This run uses the ASAP7 PDK with modified .lib files. The gates' delay, capacitance and power values were changed, so the results differ from those of the original ASAP7. The other PDK files (.lef, .gds, wire RC) are unchanged.

File: config.mk
export PLATFORM = asap7
export DESIGN_NAME = pdm_rx
export DESIGN_NICKNAME = d
export VERILOG_FILES = /design/src/rtl/pdm_rx.sv
export SDC_FILE = /design/constraint.sdc
export NUM_CORES = 1
export LEC_CHECK = 0
export ABC_AREA = 0
export BUFFER_PORTS_ARGS = -buffer_cell BUFx3_ASAP7_75t_R
export CAP_MARGIN = 20
export CORE_AREA = 1.5 1.5 8.5 8.7
export CORNER = TC
export CTS_CLUSTER_DIAMETER = 25
export CTS_CLUSTER_SIZE = 16
export DETAILED_ROUTE_END_ITERATION = 8
export DIE_AREA = 0 0 10 10.2
export MAX_ROUTING_LAYER = M5
export PLACE_DENSITY = 0.67
export SYNTH_ARGS = -nofsm -noshare
export SYNTH_HDL_FRONTEND = slang
export SYNTH_SLANG_ARGS = --single-unit
export TC_NLDM_LIB_FILES = /design/modified/asap7sc7p5t_AO_RVT_TT_nldm_211120.lib /design/modified/asap7sc7p5t_INVBUF_RVT_TT_nldm_220122.lib /design/modified/asap7sc7p5t_OA_RVT_TT_nldm_211120.lib /design/modified/asap7sc7p5t_SIMPLE_RVT_TT_nldm_211120.lib /design/modified/asap7sc7p5t_SEQ_RVT_TT_nldm_220123.lib
File: constraint.sdc
# times in ps, capacitances in fF
create_clock -name clk_i -period 560 [get_ports clk_i]
set_input_delay 0 -clock clk_i [delete_from_list [all_inputs] [get_ports clk_i]]
set_output_delay 0 -clock clk_i [all_outputs]
set_load 1 [all_outputs]
File: src/rtl/pdm_rx.sv
// pdm_rx: PDM microphone front end. Divides clk_i down to pdm_clk_o, captures
//   PDM data line 0 (and line 1 when PDM_RX_LINE1_EN is defined) on both clock
//   phases, and replays them as a 1-bit channel-interleaved strobe stream.
// Latency: pad to capture is 2 cycles (synchronizer). A burst of n+1 strobes
//   starts 1 cycle after each low-phase end.
// Backpressure: none. The consumer must take every data_valid_o strobe.
// Macro PDM_RX_LINE1_EN: when defined, line 1 is captured (ch2/ch3). Otherwise
//   ch2/ch3 read 0 and pdm_data_i[1] is ignored.
// Ports:
//   clk_i, rstn_i        system clock, async active-low reset
//   cfg_en_i             enable; low stops pdm_clk_o and clears all state
//                        except the synchronizers
//   cfg_ch_num_i         channels minus 1, latched at each buffer load
//   cfg_clk_div_i        PDM half-period minus 1 (clamped to >= 2)
//   pdm_clk_o            PDM clock to the microphones
//   pdm_data_i           asynchronous PDM data pads (line 0, line 1)
//   data_o/data_valid_o  interleaved channel bit and its strobe
module pdm_rx #(
    parameter int DIV_WIDTH = 8
) (
    input  logic                 clk_i,
    input  logic                 rstn_i,
    input  logic                 cfg_en_i,
    input  logic [1:0]           cfg_ch_num_i,
    input  logic [DIV_WIDTH-1:0] cfg_clk_div_i,
    output logic                 pdm_clk_o,
    input  logic [1:0]           pdm_data_i,
    output logic                 data_o,
    output logic                 data_valid_o
);

    logic [1:0]           sync0_q;
    logic                 line0;
    logic [3:0]           load_val;

    logic [DIV_WIDTH-1:0] div_eff;
    logic [DIV_WIDTH-1:0] cnt_q, cnt_d;
    logic [DIV_WIDTH-1:0] div_q, div_d;
    logic                 phase_end;
    logic                 pdm_clk_q, pdm_clk_d;
    logic                 primed_q, primed_d;
    logic                 h0_q, h0_d;
    logic [3:0]           buf_q, buf_d;
    logic [1:0]           n_q, n_d;
    logic [1:0]           idx_q, idx_d;
    logic                 act_q, act_d;
    logic                 data_q, data_d;
    logic                 valid_q, valid_d;

    assign line0 = sync0_q[1];

    // Synchronizers free-run regardless of cfg_en_i.
    always_ff @(posedge clk_i or negedge rstn_i) begin
        if (!rstn_i) begin
            sync0_q <= '0;
        end else begin
            sync0_q <= {sync0_q[0], pdm_data_i[0]};
        end
    end

`ifdef PDM_RX_LINE1_EN
    logic [1:0] sync1_q;
    logic       line1;
    logic       h2_q, h2_d;

    assign line1 = sync1_q[1];

    always_ff @(posedge clk_i or negedge rstn_i) begin
        if (!rstn_i) begin
            sync1_q <= '0;
            h2_q    <= 1'b0;
        end else begin
            sync1_q <= {sync1_q[0], pdm_data_i[1]};
            h2_q    <= h2_d;
        end
    end

    always_comb begin
        h2_d = h2_q;
        if (!cfg_en_i) begin
            h2_d = 1'b0;
        end else if (phase_end && pdm_clk_q) begin
            h2_d = line1;
        end
    end

    // Bit k is channel k: {line1 low, line1 high, line0 low, line0 high}.
    assign load_val = {line1, h2_q, line0, h0_q};
`else
    logic unused_line1;
    assign unused_line1 = pdm_data_i[1];
    assign load_val     = {2'b00, line0, h0_q};
`endif

    assign div_eff   = (cfg_clk_div_i < DIV_WIDTH'(2)) ? DIV_WIDTH'(2) : cfg_clk_div_i;
    // div_q is refreshed only at a wrap (or while idle), so a divider change
    // never shortens the half-period already in progress.
    assign phase_end = (cnt_q == div_q);

    always_comb begin
        cnt_d     = cnt_q;
        div_d     = div_q;
        pdm_clk_d = pdm_clk_q;
        primed_d  = primed_q;
        h0_d      = h0_q;
        buf_d     = buf_q;
        n_d       = n_q;
        idx_d     = idx_q;
        act_d     = act_q;
        data_d    = data_q;
        valid_d   = 1'b0;

        if (!cfg_en_i) begin
            cnt_d     = '0;
            div_d     = div_eff;
            pdm_clk_d = 1'b0;
            primed_d  = 1'b0;
            h0_d      = 1'b0;
            buf_d     = '0;
            n_d       = '0;
            idx_d     = '0;
            act_d     = 1'b0;
            data_d    = 1'b0;
        end else begin
            if (act_q) begin
                valid_d = 1'b1;
                data_d  = buf_q[idx_q];
                idx_d   = idx_q + 2'd1;
                if (idx_q == n_q) begin
                    act_d = 1'b0;
                end
            end

            if (phase_end) begin
                cnt_d     = '0;
                div_d     = div_eff;
                pdm_clk_d = ~pdm_clk_q;
                if (pdm_clk_q) begin
                    h0_d     = line0;
                    primed_d = 1'b1;
                end else if (primed_q) begin
                    // Low-phase end with a high phase already held: start a burst.
                    buf_d = load_val;
                    n_d   = cfg_ch_num_i;
                    idx_d = '0;
                    act_d = 1'b1;
                end
            end else begin
                cnt_d = cnt_q + DIV_WIDTH'(1);
            end
        end
    end

    always_ff @(posedge clk_i or negedge rstn_i) begin
        if (!rstn_i) begin
            cnt_q     <= '0;
            div_q     <= DIV_WIDTH'(2);
            pdm_clk_q <= 1'b0;
            primed_q  <= 1'b0;
            h0_q      <= 1'b0;
            buf_q     <= '0;
            n_q       <= '0;
            idx_q     <= '0;
            act_q     <= 1'b0;
            data_q    <= 1'b0;
            valid_q   <= 1'b0;
        end else begin
            cnt_q     <= cnt_d;
            div_q     <= div_d;
            pdm_clk_q <= pdm_clk_d;
            primed_q  <= primed_d;
            h0_q      <= h0_d;
            buf_q     <= buf_d;
            n_q       <= n_d;
            idx_q     <= idx_d;
            act_q     <= act_d;
            data_q    <= data_d;
            valid_q   <= valid_d;
        end
    end

    assign pdm_clk_o    = pdm_clk_q;
    assign data_o       = data_q;
    assign data_valid_o = valid_q;

endmodule

File: asap7_excerpts/config.mk
# Some lines of asap7/config.mk
# The design's config.mk overrides what is set with ?=.
export DONT_USE_CELLS          = *x1p*_ASAP7* *xp*_ASAP7*
export DONT_USE_CELLS          += SDF* ICG*
export MIN_ROUTING_LAYER       ?= M2
export MIN_CLK_ROUTING_LAYER   ?= M4
export MAX_ROUTING_LAYER       ?= M7
File: asap7_excerpts/tech.lef
# Some lines of asap7/lef/asap7_tech_1x_201209.lef
LAYER M2
  TYPE ROUTING ;
  DIRECTION HORIZONTAL ;
  WIDTH 0.018 ;
  PITCH 0.045 0.036 ;
END M2
LAYER M3
  TYPE ROUTING ;
  DIRECTION VERTICAL ;
  PITCH 0.036 ;
  WIDTH 0.018 ;
END M3
LAYER M4
  TYPE ROUTING ;
  DIRECTION HORIZONTAL ;
  PITCH 0.048 ;
  WIDTH 0.024 ;
END M4
LAYER M5
  TYPE ROUTING ;
  DIRECTION VERTICAL ;
  PITCH 0.048 ;
  WIDTH 0.024 ;
END M5
LAYER M6
  TYPE ROUTING ;
  DIRECTION HORIZONTAL ;
  PITCH 0.064 ;
  WIDTH 0.032 ;
END M6
LAYER M7
  TYPE ROUTING ;
  DIRECTION VERTICAL ;
  PITCH 0.064 ;
  WIDTH 0.032 ;
  TYPE ROUTING ;
  DIRECTION VERTICAL ;
END M7
# Some lines of asap7/lef/asap7sc7p5t_28_R_1x_220121a.lef
SITE asap7sc7p5t
  CLASS CORE ;
  SIZE 0.054 BY 0.270 ;
END asap7sc7p5t
File: asap7_excerpts/setRC.tcl
# Some lines of asap7/setRC.tcl
# Resistance in kohm and capacitance in fF, per um of wire. Final timing uses extracted values instead.
set_layer_rc -layer M2 -resistance 4.62311E-02 -capacitance 1.84542E-01
set_layer_rc -layer M3 -resistance 3.63251E-02 -capacitance 1.53955E-01
set_layer_rc -layer M4 -resistance 2.03083E-02 -capacitance 1.89434E-01
set_layer_rc -layer M5 -resistance 1.93005E-02 -capacitance 1.71593E-01
set_layer_rc -layer M6 -resistance 1.18619E-02 -capacitance 1.76146E-01
set_layer_rc -layer M7 -resistance 1.25311E-02 -capacitance 1.47030E-01
set_wire_rc -signal -resistance 3.23151E-02 -capacitance 1.73323E-01
set_wire_rc -clock -resistance 5.13971E-02 -capacitance 1.44549E-01
File: asap7_excerpts/modified/cells.lib
/* modified .lib: these are not the original PDK's values */
/* Excerpt of the modified library that the flow read. It holds, for a selection of cell families,
   the type with the most total area after synthesis of run 1. Some cells of the worst setup path
   after synthesis of run 1 are included. Some of that path's arcs have their delay table, with only
   the index points near the path's slews and loads. Of an arc's conditions, only those that set its
   delay on the path are kept. The other tables are samples, cut to their first index points. All
   files have the units and conditions of the first. Other cells, attributes and tables are omitted.
   */
/* /design/modified/asap7sc7p5t_AO_RVT_TT_nldm_211120.lib (modified) */
library (asap7sc7p5t_AO_RVT_TT_nldm_211120) {
  delay_model : table_lookup;
  capacitive_load_unit (1,ff);
  leakage_power_unit : "1pW";
  time_unit : "1ps";
  voltage_unit : "1V";
  input_threshold_pct_fall : 50;
  input_threshold_pct_rise : 50;
  nom_voltage : 0.7;
  output_threshold_pct_fall : 50;
  output_threshold_pct_rise : 50;
  slew_lower_threshold_pct_fall : 10;
  slew_lower_threshold_pct_rise : 10;
  slew_upper_threshold_pct_fall : 90;
  slew_upper_threshold_pct_rise : 90;
  lu_table_template (delay_template_7x7_x1) {
    variable_1 : input_net_transition;
    variable_2 : total_output_net_capacitance;
  }
  cell (AO21x1_ASAP7_75t_R) {
    area : 0.08748;
    leakage_power () {
      value : 66.7332;
    }
    pin (Y) {
      direction : output;
      function : "(A1 * A2) + (B)";
      max_capacitance : 46.08;
      timing () {
        related_pin : "A1";
        timing_sense : positive_unate;
        timing_type : combinational;
        cell_rise (delay_template_7x7_x1) {
          index_1 ("5, 10");
          index_2 ("0.72, 1.44");
          values ( \
            "16.4919, 19.7289", \
            "17.5878, 20.8231" \
          );
        }
      }
    }
    pin (A1) {
      direction : input;
      capacitance : 0.633868;
      rise_capacitance : 0.633868;
      fall_capacitance : 0.624126;
    }
    pin (A2) {
      direction : input;
      capacitance : 0.649823;
      rise_capacitance : 0.649823;
      fall_capacitance : 0.649355;
    }
    pin (B) {
      direction : input;
      capacitance : 0.65064;
      rise_capacitance : 0.643541;
      fall_capacitance : 0.65064;
    }
  }
}
/* /design/modified/asap7sc7p5t_INVBUF_RVT_TT_nldm_220122.lib (modified) */
library (asap7sc7p5t_INVBUF_RVT_TT_nldm_211120) {
  lu_table_template (delay_template_7x7_x1) {
    variable_1 : input_net_transition;
    variable_2 : total_output_net_capacitance;
  }
  cell (BUFx2_ASAP7_75t_R) {
    area : 0.0729;
    leakage_power () {
      value : 136.426;
    }
    pin (Y) {
      direction : output;
      function : "A";
      max_capacitance : 92.16;
    }
    pin (A) {
      direction : input;
      capacitance : 0.507565;
      rise_capacitance : 0.507565;
      fall_capacitance : 0.507518;
    }
  }
  cell (BUFx3_ASAP7_75t_R) {
    area : 0.08748;
    pin (Y) {
      direction : output;
      function : "A";
      max_capacitance : 92.16;
      timing () {
        related_pin : "A";
        timing_sense : positive_unate;
        timing_type : combinational;
        cell_fall (delay_template_7x7_x1) {
          index_1 ("20, 40");
          index_2 ("2.88, 5.76, 11.52, 23.04");
          values ( \
            "19.3891, 22.3782, 27.5809, 37.7294", \
            "24.4461, 27.5343, 32.8922, 42.9451" \
          );
        }
      }
    }
    pin (A) {
      direction : input;
      capacitance : 0.59811;
      rise_capacitance : 0.59811;
      fall_capacitance : 0.598088;
    }
  }
  cell (INVx1_ASAP7_75t_R) {
    area : 0.04374;
    leakage_power () {
      value : 30.1837;
    }
    pin (Y) {
      direction : output;
      function : "!A";
      max_capacitance : 46.08;
      timing () {
        related_pin : "A";
        timing_sense : negative_unate;
        timing_type : combinational;
        cell_rise (delay_template_7x7_x1) {
          index_1 ("5, 10, 20");
          index_2 ("0.72, 1.44, 2.88");
          values ( \
            "7.04529, 10.0381, 15.887", \
            "8.87335, 11.8482, 17.6592", \
            "11.8251, 15.574, 21.5879" \
          );
        }
      }
    }
    pin (A) {
      direction : input;
      capacitance : 0.657124;
      rise_capacitance : 0.657124;
      fall_capacitance : 0.656826;
    }
  }
}
/* /design/modified/asap7sc7p5t_OA_RVT_TT_nldm_211120.lib (modified) */
library (asap7sc7p5t_OA_RVT_TT_nldm_211120) {
  lu_table_template (delay_template_7x7_x1) {
    variable_1 : input_net_transition;
    variable_2 : total_output_net_capacitance;
  }
  power_lut_template (power_template_7x7_x1) {
    variable_1 : input_transition_time;
    variable_2 : total_output_net_capacitance;
  }
  cell (OA211x2_ASAP7_75t_R) {
    area : 0.11664;
    leakage_power () {
      value : 125.172;
    }
    pin (Y) {
      direction : output;
      function : "(A1 * B * C) + (A2 * B * C)";
      max_capacitance : 92.16;
      timing () {
        related_pin : "B";
        timing_sense : positive_unate;
        timing_type : combinational;
        when : "(A1 * A2 * C)";
        cell_fall (delay_template_7x7_x1) {
          index_1 ("10, 20");
          index_2 ("1.44, 2.88");
          values ( \
            "48.6227, 53.9591", \
            "52.9793, 58.2899" \
          );
        }
      }
      internal_power () {
        related_pin : "C";
        when : "(!A1 * A2 * B)";
        rise_power (power_template_7x7_x1) {
          index_1 ("5, 10, 20");
          index_2 ("1.44, 2.88");
          values ( \
            "0.297395, 0.307164", \
            "0.29428, 0.304269", \
            "0.292062, 0.301284" \
          );
        }
      }
    }
    pin (A1) {
      direction : input;
      capacitance : 0.483211;
      rise_capacitance : 0.478292;
      fall_capacitance : 0.483211;
    }
    pin (A2) {
      direction : input;
      capacitance : 0.511739;
      rise_capacitance : 0.511484;
      fall_capacitance : 0.511739;
    }
    pin (B) {
      direction : input;
      capacitance : 0.389874;
      rise_capacitance : 0.389874;
      fall_capacitance : 0.383674;
    }
    pin (C) {
      direction : input;
      capacitance : 0.400409;
      rise_capacitance : 0.400409;
      fall_capacitance : 0.391897;
    }
  }
}
/* /design/modified/asap7sc7p5t_SIMPLE_RVT_TT_nldm_211120.lib (modified) */
library (asap7sc7p5t_SIMPLE_RVT_TT_nldm_211120) {
  lu_table_template (delay_template_7x7_x1) {
    variable_1 : input_net_transition;
    variable_2 : total_output_net_capacitance;
  }
  power_lut_template (power_template_7x7_x1) {
    variable_1 : input_transition_time;
    variable_2 : total_output_net_capacitance;
  }
  cell (AND3x1_ASAP7_75t_R) {
    area : 0.08748;
    leakage_power () {
      value : 56.4256;
    }
    pin (Y) {
      direction : output;
      function : "(A * B * C)";
      max_capacitance : 46.08;
      timing () {
        related_pin : "A";
        timing_sense : positive_unate;
        timing_type : combinational;
        cell_rise (delay_template_7x7_x1) {
          index_1 ("5, 10, 20");
          index_2 ("0.72, 1.44");
          values ( \
            "31.3216, 36.7304", \
            "33.1746, 38.651", \
            "37.2731, 42.5921" \
          );
        }
      }
    }
    pin (A) {
      direction : input;
      capacitance : 0.513087;
      rise_capacitance : 0.512519;
      fall_capacitance : 0.513087;
    }
    pin (B) {
      direction : input;
      capacitance : 0.481123;
      rise_capacitance : 0.481123;
      fall_capacitance : 0.470758;
    }
    pin (C) {
      direction : input;
      capacitance : 0.480492;
      rise_capacitance : 0.480492;
      fall_capacitance : 0.469171;
    }
  }
  cell (NAND2x1_ASAP7_75t_R) {
    area : 0.08748;
    leakage_power () {
      value : 47.4425;
    }
    pin (Y) {
      direction : output;
      function : "(!A) + (!B)";
      max_capacitance : 46.08;
      timing () {
        related_pin : "A";
        timing_sense : negative_unate;
        timing_type : combinational;
        cell_rise (delay_template_7x7_x1) {
          index_1 ("5, 10");
          index_2 ("0.72, 1.44");
          values ( \
            "7.78283, 10.006", \
            "9.06937, 11.3655" \
          );
        }
      }
    }
    pin (A) {
      direction : input;
      capacitance : 1.0694;
      rise_capacitance : 1.0694;
      fall_capacitance : 1.03029;
    }
    pin (B) {
      direction : input;
      capacitance : 1.06956;
      rise_capacitance : 1.06795;
      fall_capacitance : 1.06956;
    }
  }
  cell (NOR3x1_ASAP7_75t_R) {
    area : 0.16038;
    leakage_power () {
      value : 71.2014;
    }
    pin (Y) {
      direction : output;
      function : "(!A * !B * !C)";
      max_capacitance : 46.08;
      timing () {
        related_pin : "A";
        timing_sense : negative_unate;
        timing_type : combinational;
        cell_rise (delay_template_7x7_x1) {
          index_1 ("5, 10, 20");
          index_2 ("0.72, 1.44, 2.88");
          values ( \
            "11.5458, 15.3104, 22.6229", \
            "13.2427, 17.1117, 24.3699", \
            "16.2627, 20.712, 28.0012" \
          );
        }
      }
    }
    pin (A) {
      direction : input;
      capacitance : 1.11846;
      rise_capacitance : 1.11846;
      fall_capacitance : 1.11585;
    }
    pin (B) {
      direction : input;
      capacitance : 1.08648;
      rise_capacitance : 1.04292;
      fall_capacitance : 1.08648;
    }
    pin (C) {
      direction : input;
      capacitance : 1.04992;
      rise_capacitance : 1.00177;
      fall_capacitance : 1.04992;
    }
  }
  cell (OR4x1_ASAP7_75t_R) {
    area : 0.10206;
    leakage_power () {
      value : 55.0727;
    }
    pin (Y) {
      direction : output;
      function : "(A) + (B) + (C) + (D)";
      max_capacitance : 46.08;
      timing () {
        related_pin : "C";
        timing_sense : positive_unate;
        timing_type : combinational;
        cell_fall (delay_template_7x7_x1) {
          index_1 ("10, 20, 40");
          index_2 ("0.72, 1.44, 2.88");
          values ( \
            "46.2776, 51.366, 59.6245", \
            "48.8046, 53.912, 62.1481", \
            "53.6275, 58.7185, 66.9412" \
          );
        }
      }
    }
    pin (A) {
      direction : input;
      capacitance : 0.542519;
      rise_capacitance : 0.542519;
      fall_capacitance : 0.539173;
    }
    pin (B) {
      direction : input;
      capacitance : 0.502188;
      rise_capacitance : 0.492377;
      fall_capacitance : 0.502188;
    }
    pin (C) {
      direction : input;
      capacitance : 0.498477;
      rise_capacitance : 0.488696;
      fall_capacitance : 0.498477;
    }
    pin (D) {
      direction : input;
      capacitance : 0.516181;
      rise_capacitance : 0.504861;
      fall_capacitance : 0.516181;
    }
  }
  cell (TIEHIx1_ASAP7_75t_R) {
    area : 0.04374;
    leakage_power () {
      value : 0.447185;
    }
    pin (H) {
      direction : output;
      function : "1";
    }
  }
  cell (XOR2x2_ASAP7_75t_R) {
    area : 0.16038;
    leakage_power () {
      value : 155.542;
    }
    pin (Y) {
      direction : output;
      function : "(A * !B) + (!A * B)";
      max_capacitance : 92.16;
      timing () {
        related_pin : "B";
        timing_sense : positive_unate;
        timing_type : combinational;
        when : "!A";
        cell_fall (delay_template_7x7_x1) {
          index_1 ("10, 20, 40");
          index_2 ("1.44, 2.88, 5.76");
          values ( \
            "31.2456, 35.3323, 42.0188", \
            "34.2399, 38.3299, 45.0048", \
            "39.7765, 43.8798, 50.5682" \
          );
        }
      }
      internal_power () {
        related_pin : "B";
        when : "!A";
        rise_power (power_template_7x7_x1) {
          index_1 ("5, 10");
          index_2 ("1.44, 2.88");
          values ( \
            "0.263418, 0.271656", \
            "0.25969, 0.268383" \
          );
        }
      }
    }
    pin (A) {
      direction : input;
      capacitance : 0.745878;
      rise_capacitance : 0.679709;
      fall_capacitance : 0.745878;
    }
    pin (B) {
      direction : input;
      capacitance : 0.787345;
      rise_capacitance : 0.787345;
      fall_capacitance : 0.781113;
    }
  }
}
/* /design/modified/asap7sc7p5t_SEQ_RVT_TT_nldm_220123.lib (modified) */
library (asap7sc7p5t_SEQ_RVT_TT_nldm_220123) {
  lu_table_template (delay_template_7x7) {
    variable_1 : input_net_transition;
    variable_2 : total_output_net_capacitance;
  }
  power_lut_template (passive_power_template_7x1) {
    variable_1 : input_transition_time;
  }
  cell (DFFASRHQNx1_ASAP7_75t_R) {
    area : 0.37908;
    leakage_power () {
      value : 144.278;
    }
    pin (QN) {
      direction : output;
      function : "IQN";
      max_capacitance : 46.08;
      timing () {
        related_pin : "CLK";
        timing_sense : non_unate;
        timing_type : rising_edge;
        cell_fall (delay_template_7x7) {
          index_1 ("5, 10");
          index_2 ("2.88, 5.76, 11.52");
          values ( \
            "51.0842, 61.2904, 77.7176", \
            "52.3985, 62.6046, 79.0354" \
          );
        }
      }
    }
    pin (CLK) {
      direction : input;
      capacitance : 0.490673;
      rise_capacitance : 0.490673;
      fall_capacitance : 0.488762;
      internal_power () {
        when : "(!D * !RESETN * !SETN * !QN)";
        rise_power (passive_power_template_7x1) {
          index_1 ("5, 10, 20");
          values ( \
            "0.427222, 0.422573, 0.414765" \
          );
        }
      }
    }
    pin (D) {
      direction : input;
      capacitance : 0.59538;
      rise_capacitance : 0.59538;
      fall_capacitance : 0.59228;
    }
    pin (RESETN) {
      direction : input;
      capacitance : 0.784177;
      rise_capacitance : 0.784177;
      fall_capacitance : 0.781563;
    }
    pin (SETN) {
      direction : input;
      capacitance : 1.14422;
      rise_capacitance : 1.14187;
      fall_capacitance : 1.14422;
    }
    ff (IQN,IQNN) {
      clear : "!SETN";
      clocked_on : "CLK";
      next_state : "!D";
      preset : "!RESETN";
    }
  }
}
Results with the modified .lib:
; ---- Cells and area after synthesis of run 1, for the excerpt's cell types
[synth_cells_by_type]
columns = lib_cell, count, total_area_um2
row1 = DFFASRHQNx1, 30, 11.372
row2 = XOR2x2, 13, 2.085
row3 = OA211x2, 12, 1.400
row4 = OR4x1, 9, 0.919
row5 = INVx1, 20, 0.875
row6 = AO21x1, 9, 0.787
row7 = AND3x1, 8, 0.700
row8 = NAND2x1, 7, 0.612
row9 = BUFx2, 6, 0.437
row10 = NOR3x1, 2, 0.321
row11 = BUFx3, 2, 0.175
row12 = TIEHIx1, 1, 0.044
row13 = other types (9), 27, 2.639
row14 = total, 146, 22.366

; ---- Cell delays on the worst setup path before layout of run 1
; Ideal clock, no wire load.
[synth_launch]
path_kind = flip-flop to flip-flop
launch_clock_arrival_ps = 0.0
[synth_path_arcs]
columns = lib_cell, pins, edge_in_out, input_slew_ps, fanout, output_load_fF, cell_delay_ps, t_out_ps
row1 = DFFASRHQNx1, CLK -> QN, rise -> fall, 0.0, 6, 3.88, 53.3, 53.3
row2 = XOR2x2, B -> Y, fall -> fall, 33.8, 1, 0.50, 35.4, 88.7
row3 = OR4x1, C -> Y, fall -> fall, 10.2, 2, 1.11, 49.1, 137.8
row4 = BUFx3, A -> Y, fall -> fall, 21.0, 10, 6.28, 23.1, 160.9
row5 = OR4x1, C -> Y, fall -> fall, 15.0, 1, 0.38, 45.2, 206.0
row6 = OA211x2, B -> Y, fall -> fall, 14.6, 1, 0.59, 47.5, 253.5
[synth_capture]
t_arrival_ps = 253.5
required_time_ps = 553.9
setup_slack_ps = 300.4

Results with the modified .lib:
==> metrics.md, run 1 <==
| Metric | Value |
|---|---|
| Worst R2R End | `div_q[3]` |
| Run status | `completed` |
| Initial DRT Pass Iterations | `2` |
| CTS Buf Count | `5` |
| Slowest CP cell | `OR4x1` |
| Actual slew at the worst max-slew pin | `179 ps` |
| Crit path DAT | `383 ps` |
| Worst-Skew Late Latency | `39 ps` |
| Clk pin slew, worst setup/hold paths | `24 ps` |
| Via count of the routed design | `1498` |
| ANT nets after route | `0` |
| R2r startpoint | `cnt_q[0]` |
| Worst setup EP type | `register` |
| Share of the synthesized area in the top cell type | `0.508` |
| Largest net degree at the start of global routing | `31` |
| Initial Util | `0.457` |
| Clk buf depth | `2` |
| IO Port Bufs | `16` |
| Post-synthesis register bit count | `30` |
| Post-synth top cells | `30 x DFFASRHQNx1, 20 x INVx1, 13 x XOR2x2` |
| Post-route minimum period | `358 ps` |
| Drt wl/cell | `1.37 um` |
| WP data required | `585 ps` |
| Clk pwr share | `0.315` |
| Sequential share of power | `0.496` |
| Syn. warnings | `1` |
| Most area-hungry cell type in the Yosys netlist | `DFFASRHQNx1` |
| CP max FO | `20` |
| Period utilisation layout | `0.640` |
| Primary FF master, synth | `DFFASRHQNx1` |
| Critical Path Source Type | `register` |
| Top Family by Delay on Critical Path | `compound AO/OA/AOI/OAI gates` |
| Nets | `226` |
| Non-filler cells, final | `263` |
| Row cnt | `26` |
| Crit path largest cell delay | `109 ps` |
| CTS sink count | `30` |
| Routed vias/inst | `5.70` |
| CTS tree | `done` |
| Net Sw Frac | `0.238` |
| First-pass GRT wire length | `612 um` |
| Core area | `48.9 um^2` |
| Placed cells | `235` |
| Min-delay worst type | `input pin to register` |
| ANT cells | `0` |
| Mapped Cells | `146` |
| Leakage | `12.7 nW` |
| Root Buffer | `BUFx2` |
| WP buf/inv | `0` |
| Grt total ovfl | `0` |
| Total Routed Length | `359 um` |
| Htree depth | `2` |
| Worst min-delay path startpoint | `cfg_clk_div_i[1]` |
| DRC | `0` |
| Final setup fails | `0` |
| Setup Buffers After CTS | `0` |
| Peak supply drop | `1.10 mV` |
| FILL cells | `267` |
| CP startpoint | `cnt_q[0]` |
| R2R depth | `4` |
| Count of final hold-check violations | `0` |
| Async SR Flop Fraction | `1.00` |
| Max Slew Vio Count | `0` |
| DIE WIDTH | `10 um` |
| Routability Congestion | `0.505` |
| Count leader, synth | `DFFASRHQNx1` |
| Multi-input gate area | `9.46 um^2` |
| Critical-path cell list | `XOR2x2 -> OR4x1 -> OAI21x1 -> AO21x1` |
| MaxCap Viol Count | `0` |
| Netlist Area Pre-Place | `22.4 um^2` |
| Fmax | `2790 MHz` |
| Crit Path Category | `register to register` |
| Share of post-route cells with drive strength above 1 | `0.389` |
| Seq/Total Area, Yosys | `0.508` |
| Clk_skew | `3.50 ps` |
| Post-DP HPWL | `253 um` |
| R2R Setup Slk | `202 ps` |
| Vias in the first global route | `1469` |
| DR iter-0 viols | `38` |
| NetSw | `0.0343 mW` |
| Synth top area cells | `DFFASRHQNx1 51%, XOR2x2 9.3%, OA211x2 6.3%, OR4x1 4.1%, INVx1 3.9%` |
| Die Y | `10.2 um` |
| Gate power share | `0.189` |
| Post-synthesis cell type count | `21` |
| Syn Area/Cell | `0.153 um^2` |
| Ports | `18` |
| Worst slew margin | `0.441` |
| WHS Path Cells | `4` |
| Gr usage total | `0.0613` |
| Internal | `0.110 mW` |
| Unrepaired setup endpoints after global routing | `no` |
| Area growth syn-to-layout | `25.3%` |
| Sum of negative setup slack | `0 ps` |
| Hold endpoint | `div_q[1]` |
| Die Area | `102 um^2` |
| Register area | `11.4 um^2` |
| Cell area power density | `5130 nW/um^2` |
[repair_timing]
item                      CTS  global route
hold endpoints to repair   41             1
hold buffers               20             1
resized for setup           0             0
[final cells by class]
class | instances | share of cell area
clock buffers | 6 | 0.0172
well taps | 52 | 0.0541
flip-flops and latches | 30 | 0.406
multi-input cells | 87 | 0.338
repair buffers | 37 | 0.105
clock inverters | 1 | 0.00260
inverters | 20 | 0.0312
tie cells | 30 | 0.0468
[state kept, by name, summed over array words and instances (netlist names)]
name,cells
act_q,1
cnt_q,8
h0_q,1
data_o,1
idx_q,2
div_q,8
sync0_q,2
data_valid_o,1
buf_q,2
pdm_clk_o,1
n_q,2
primed_q,1
[routing by layer]
metal | global-route usage | vias up | wire (um)
M5 | 0.0258 | 0 | 15
M4 | 0.0131 | 16 | 22
M3 | 0.0941 | 74 | 179
M2 | 0.0969 | 820 | 141
M7 | - | - | 0
M6 | - | 0 | 0
M1 | - | 588 | -
[logic make-up (layout without fill, tap and decap cells)]
family	after synthesis	after routing	synth area share
AO/OA/AOI/OAI	31	31	0.147
buffers and inverters	28	64	0.0665
flip-flops	30	30	0.508
AND/OR/NAND/NOR	43	43	0.183
XOR/XNOR	13	13	0.0932
other	1	30	0.00196
[layout by cell type (no fill, tap or decap), types with 8 or more instances in the layout]
cell type,instances
AO21x1,9
INVx1,20
XOR2x2,13
BUFx2,26
OR4x1,9
OA211x2,12
TIEHIx1,30
AND3x1,8
BUFx3,16
DFFASRHQNx1,30
[power by group through the flow]
| stage | combinational, mW | sequential [mW] | clock, mW |
|---|---|---|---|
| final | 0.0272 | 0.0713 | 0.0454 |
| after CTS | 0.0269 | 0.0713 | 0.0458 |
| after detailed placement | 0.0233 | 0.0733 | 0 |
| after global routing | 0.0283 | 0.0715 | 0.0477 |
| after global placement | 0.0231 | 0.0732 | 0 |
| after floorplan | 0.0192 | 0.0729 | 0 |
[how the worst max path moves through the flow]
| stage | to | cells after the start |
|---|---|---|
| 6_report | div_q[3] | 4 |
| 5_1_grt | div_q[3] | 4 |
| 3_3_place_gp | div_q[5] | 4 |
| 2_1_floorplan | h0_q | 5 |
| 3_5_place_dp | div_q[5] | 4 |
| 4_1_cts | div_q[5] | 4 |
[worst register-to-register path, delay by kind of cell (launching register included)]
kind | cells | stage delay, ps
AOI/OAI and AO/OA | 2 | 137
and+or+nand+nor | 1 | 109
DFF | 1 | 61
xor gates and xnor gates | 1 | 37
[stage by stage]
step	area, um^2	hold WS [ps]	util	total power, mW	setup WS [ps]
2_1_floorplan	23.6	-20.3	-	0.0921	300
3_3_place_gp	25.9	3.64	0.530	0.0964	209
3_5_place_dp	25.9	3.73	0.530	0.0966	208
4_1_cts	27.9	2.34	0.572	0.144	206
5_1_grt	28.0	1.71	0.573	0.147	192
6_report	28.0	2.36	0.573	0.144	202
No activity file was read; power rests on OpenSTA's default activity.
==> run 2, diff against run 1 <==
- PLACE_DENSITY: 0.67 -> 0.69
- clock period: 560 -> 300 ps (I/O delays scaled with it)
Results with the modified .lib:
==> run 2 against run 1 <==
Against the previous run:
- die area stayed put
- worst setup slack got worse by 180 ps
- worst hold slack worse by 0.60 ps
- highest routed layer unchanged
- clock skew decreased by 0.44 ps
- cell count grew 1.9%
- global-route usage is essentially flat
==> metrics.md, run 2 (synthesized netlist as in run 1, its figures left out) <==
| Metric | Value |
|---|---|
| Run status | `completed` |
| Cell area power density | `9730 nW/um^2 (+90%)` |
| Post-cts gate resize count | `0 (unchanged)` |
| Wire length on M3 | `188 um (+5.0%)` |
| Worst slew margin | `0.648 (+0.207)` |
| Gr usage total | `0.0612 (-0.000109)` |
| M2 Wirelength | `136 um (-3.5%)` |
| Via count of the routed design | `1538 (+2.7%)` |
| Initial DRT Pass Iterations | `2 (unchanged)` |
| DRC | `0 (unchanged)` |
| Ports | `18 (unchanged)` |
| Grt total ovfl | `0 (unchanged)` |
| Share of post-route cells with drive strength above 1 | `0.403 (+0.0142)` |
| CP max FO | `10 (-50%)` |
| Clk buf depth | `2 (unchanged)` |
| Critical Path Source Type | `register` |
| Sum of negative setup slack | `0 ps (unchanged)` |
| Total Routed Length | `368 um (+2.5%)` |
| Area growth syn-to-layout | `27.1%` |
| Routed vias/inst | `5.74 (+0.75%)` |
| Post-route minimum period | `279 ps (-78.8 ps)` |
| Clk_skew | `3.06 ps (-0.444 ps)` |
| Max Slew Vio Count | `0 (unchanged)` |
| Worst setup EP type | `register` |
| MaxCap Viol Count | `0 (unchanged)` |
| Drt wl/cell | `1.37 um (+0.59%)` |
| Core area | `48.9 um^2 (unchanged)` |
| First-pass GRT wire length | `613 um (+0.16%)` |
| ANT cells | `0 (unchanged)` |
| Count of final hold-check violations | `0 (unchanged)` |
| IO Port Bufs | `16 (unchanged)` |
| Crit Path Category | `register to register` |
| CTS tree | `done` |
| Die Y | `10.2 um (unchanged)` |
| Register area | `11.4 um^2 (unchanged)` |
| ANT nets after route | `0 (unchanged)` |
| Nets | `230 (+1.8%)` |
| CTS Buf Count | `5 (unchanged)` |
| DIE WIDTH | `10 um (unchanged)` |
| Wire length on M4 | `25 um (+14%)` |
| CTS sink count | `30 (unchanged)` |
| Largest net degree at the start of global routing | `31 (unchanged)` |
| Initial Util | `0.457 (unchanged)` |
| Vias in the first global route | `1481 (+0.82%)` |
| Multi-input gate area | `9.46 um^2 (unchanged)` |
| Htree depth | `2 (unchanged)` |
| Setup Buffers After CTS | `0 (unchanged)` |
| Min-delay worst type | `input pin to async pin` |
| Die Area | `102 um^2 (unchanged)` |
| Fmax | `3580 MHz (+28%)` |
| Unrepaired setup endpoints after global routing | `no` |
| Peak supply drop | `1.82 mV (+65%)` |
| Clk pin slew, worst setup/hold paths | `25 ps (about the same)` |
| Leakage | `13.4 nW (+6.1%)` |
| Place WS | `26.6 ps (-181 ps)` |
| WHS | `1.76 ps (-0.601 ps)` |
| Hold buffer count at cts | `21 (+5.0%)` |
| Routability Congestion | `0.487 (-3.5%)` |
| Final setup fails | `0 (unchanged)` |
| Crit path DAT | `313 ps (-71 ps)` |
| DR iter-0 viols | `72 (+89%)` |
| Most frequent cells in the layout | `30 x DFFASRHQNx1, 30 x TIEHIx1, 27 x BUFx2, 20 x INVx1, 20 x BUFx3` |
| Worst-Skew Late Latency | `39 ps (about the same)` |
| Fin worst setup slack | `20.6 ps (-181 ps)` |
| FILL cells | `270 (+1.1%)` |
| Top flop regs | `cnt_q (8), div_q (8)` |
| Post-DP HPWL | `260 um (+2.5%)` |
| Root Buffer | `BUFx2` |
| WP data required | `333 ps (-252 ps)` |
| Actual slew at the worst max-slew pin | `113 ps (-66.3 ps)` |
| Row cnt | `26 (unchanged)` |
| Period utilisation layout | `0.931 (+0.292)` |
-- run 2: cell types whose count changed in the layout (fill, tap and decap cells not counted), sizes merged --
cell	before	now
BUF	43	48
-- run 2: worst max-delay path, cell delays in order, from the launching register on --
cell	delay, ps
DFFASRHQNx1	61
XOR2x2	38
OR4x1	52
BUFx3	25
OR4x1	48
OA211x2	49
-- run 2: metal layers --
layer | vias to the layer above | part of all wire | GRT usage
M1 | 597 | - | -
M2 | 857 | 0.37 | 0.0922
M3 | 64 | 0.51 | 0.0960
M4 | 20 | 0.068 | 0.0203
M5 | 0 | 0.049 | 0.0208
M6 | 0 | 0 | -
M7 | - | 0 | -
-- run 2: power breakdown --
group          leakage, nW  total (mW)  switching (mW)  internal [mW]
clock network        0.576      0.0899          0.0410         0.0490
registers             2.30       0.133         0.00419          0.129
logic                 10.6      0.0536          0.0194         0.0341
total                 13.4       0.277          0.0646          0.212
-- run 2: per-stage QoR --
step	utilization	instances	instance area, um^2	power [mW]
floorplan	-	175	23.6	0.172
global placement	0.538	239	26.3	0.183
detailed placement	0.538	239	26.3	0.183
CTS	0.581	268	28.4	0.277
global route	0.581	268	28.4	0.284
finish	0.581	268	28.4	0.277
-- run 2: final timing paths --
kind	depth (start not counted)	endpoint	startpoint	slack, ps
worst max-delay path	5	h0_q	cnt_q[0]	21
worst min-delay path	3	idx_q[0]	rstn_i	2
worst max register to register	5	h0_q	cnt_q[0]	21
worst min register to register	1	sync0_q[1]	sync0_q[0]	38
max in group asynchronous	3	div_q[1]	rstn_i	246
min in group clk_i	4	div_q[1]	cfg_clk_div_i[1]	2
-- run 2: cell type report --
type | instances | area share
Tap cell | 52 | 0.0533
Clock buffer | 7 | 0.0195
Sequential cell | 30 | 0.400
Multi-Input combinational cell | 87 | 0.333
Clock inverter | 1 | 0.00205
Inverter | 20 | 0.0308
Timing Repair Buffer | 41 | 0.115
Tie cell | 30 | 0.0462
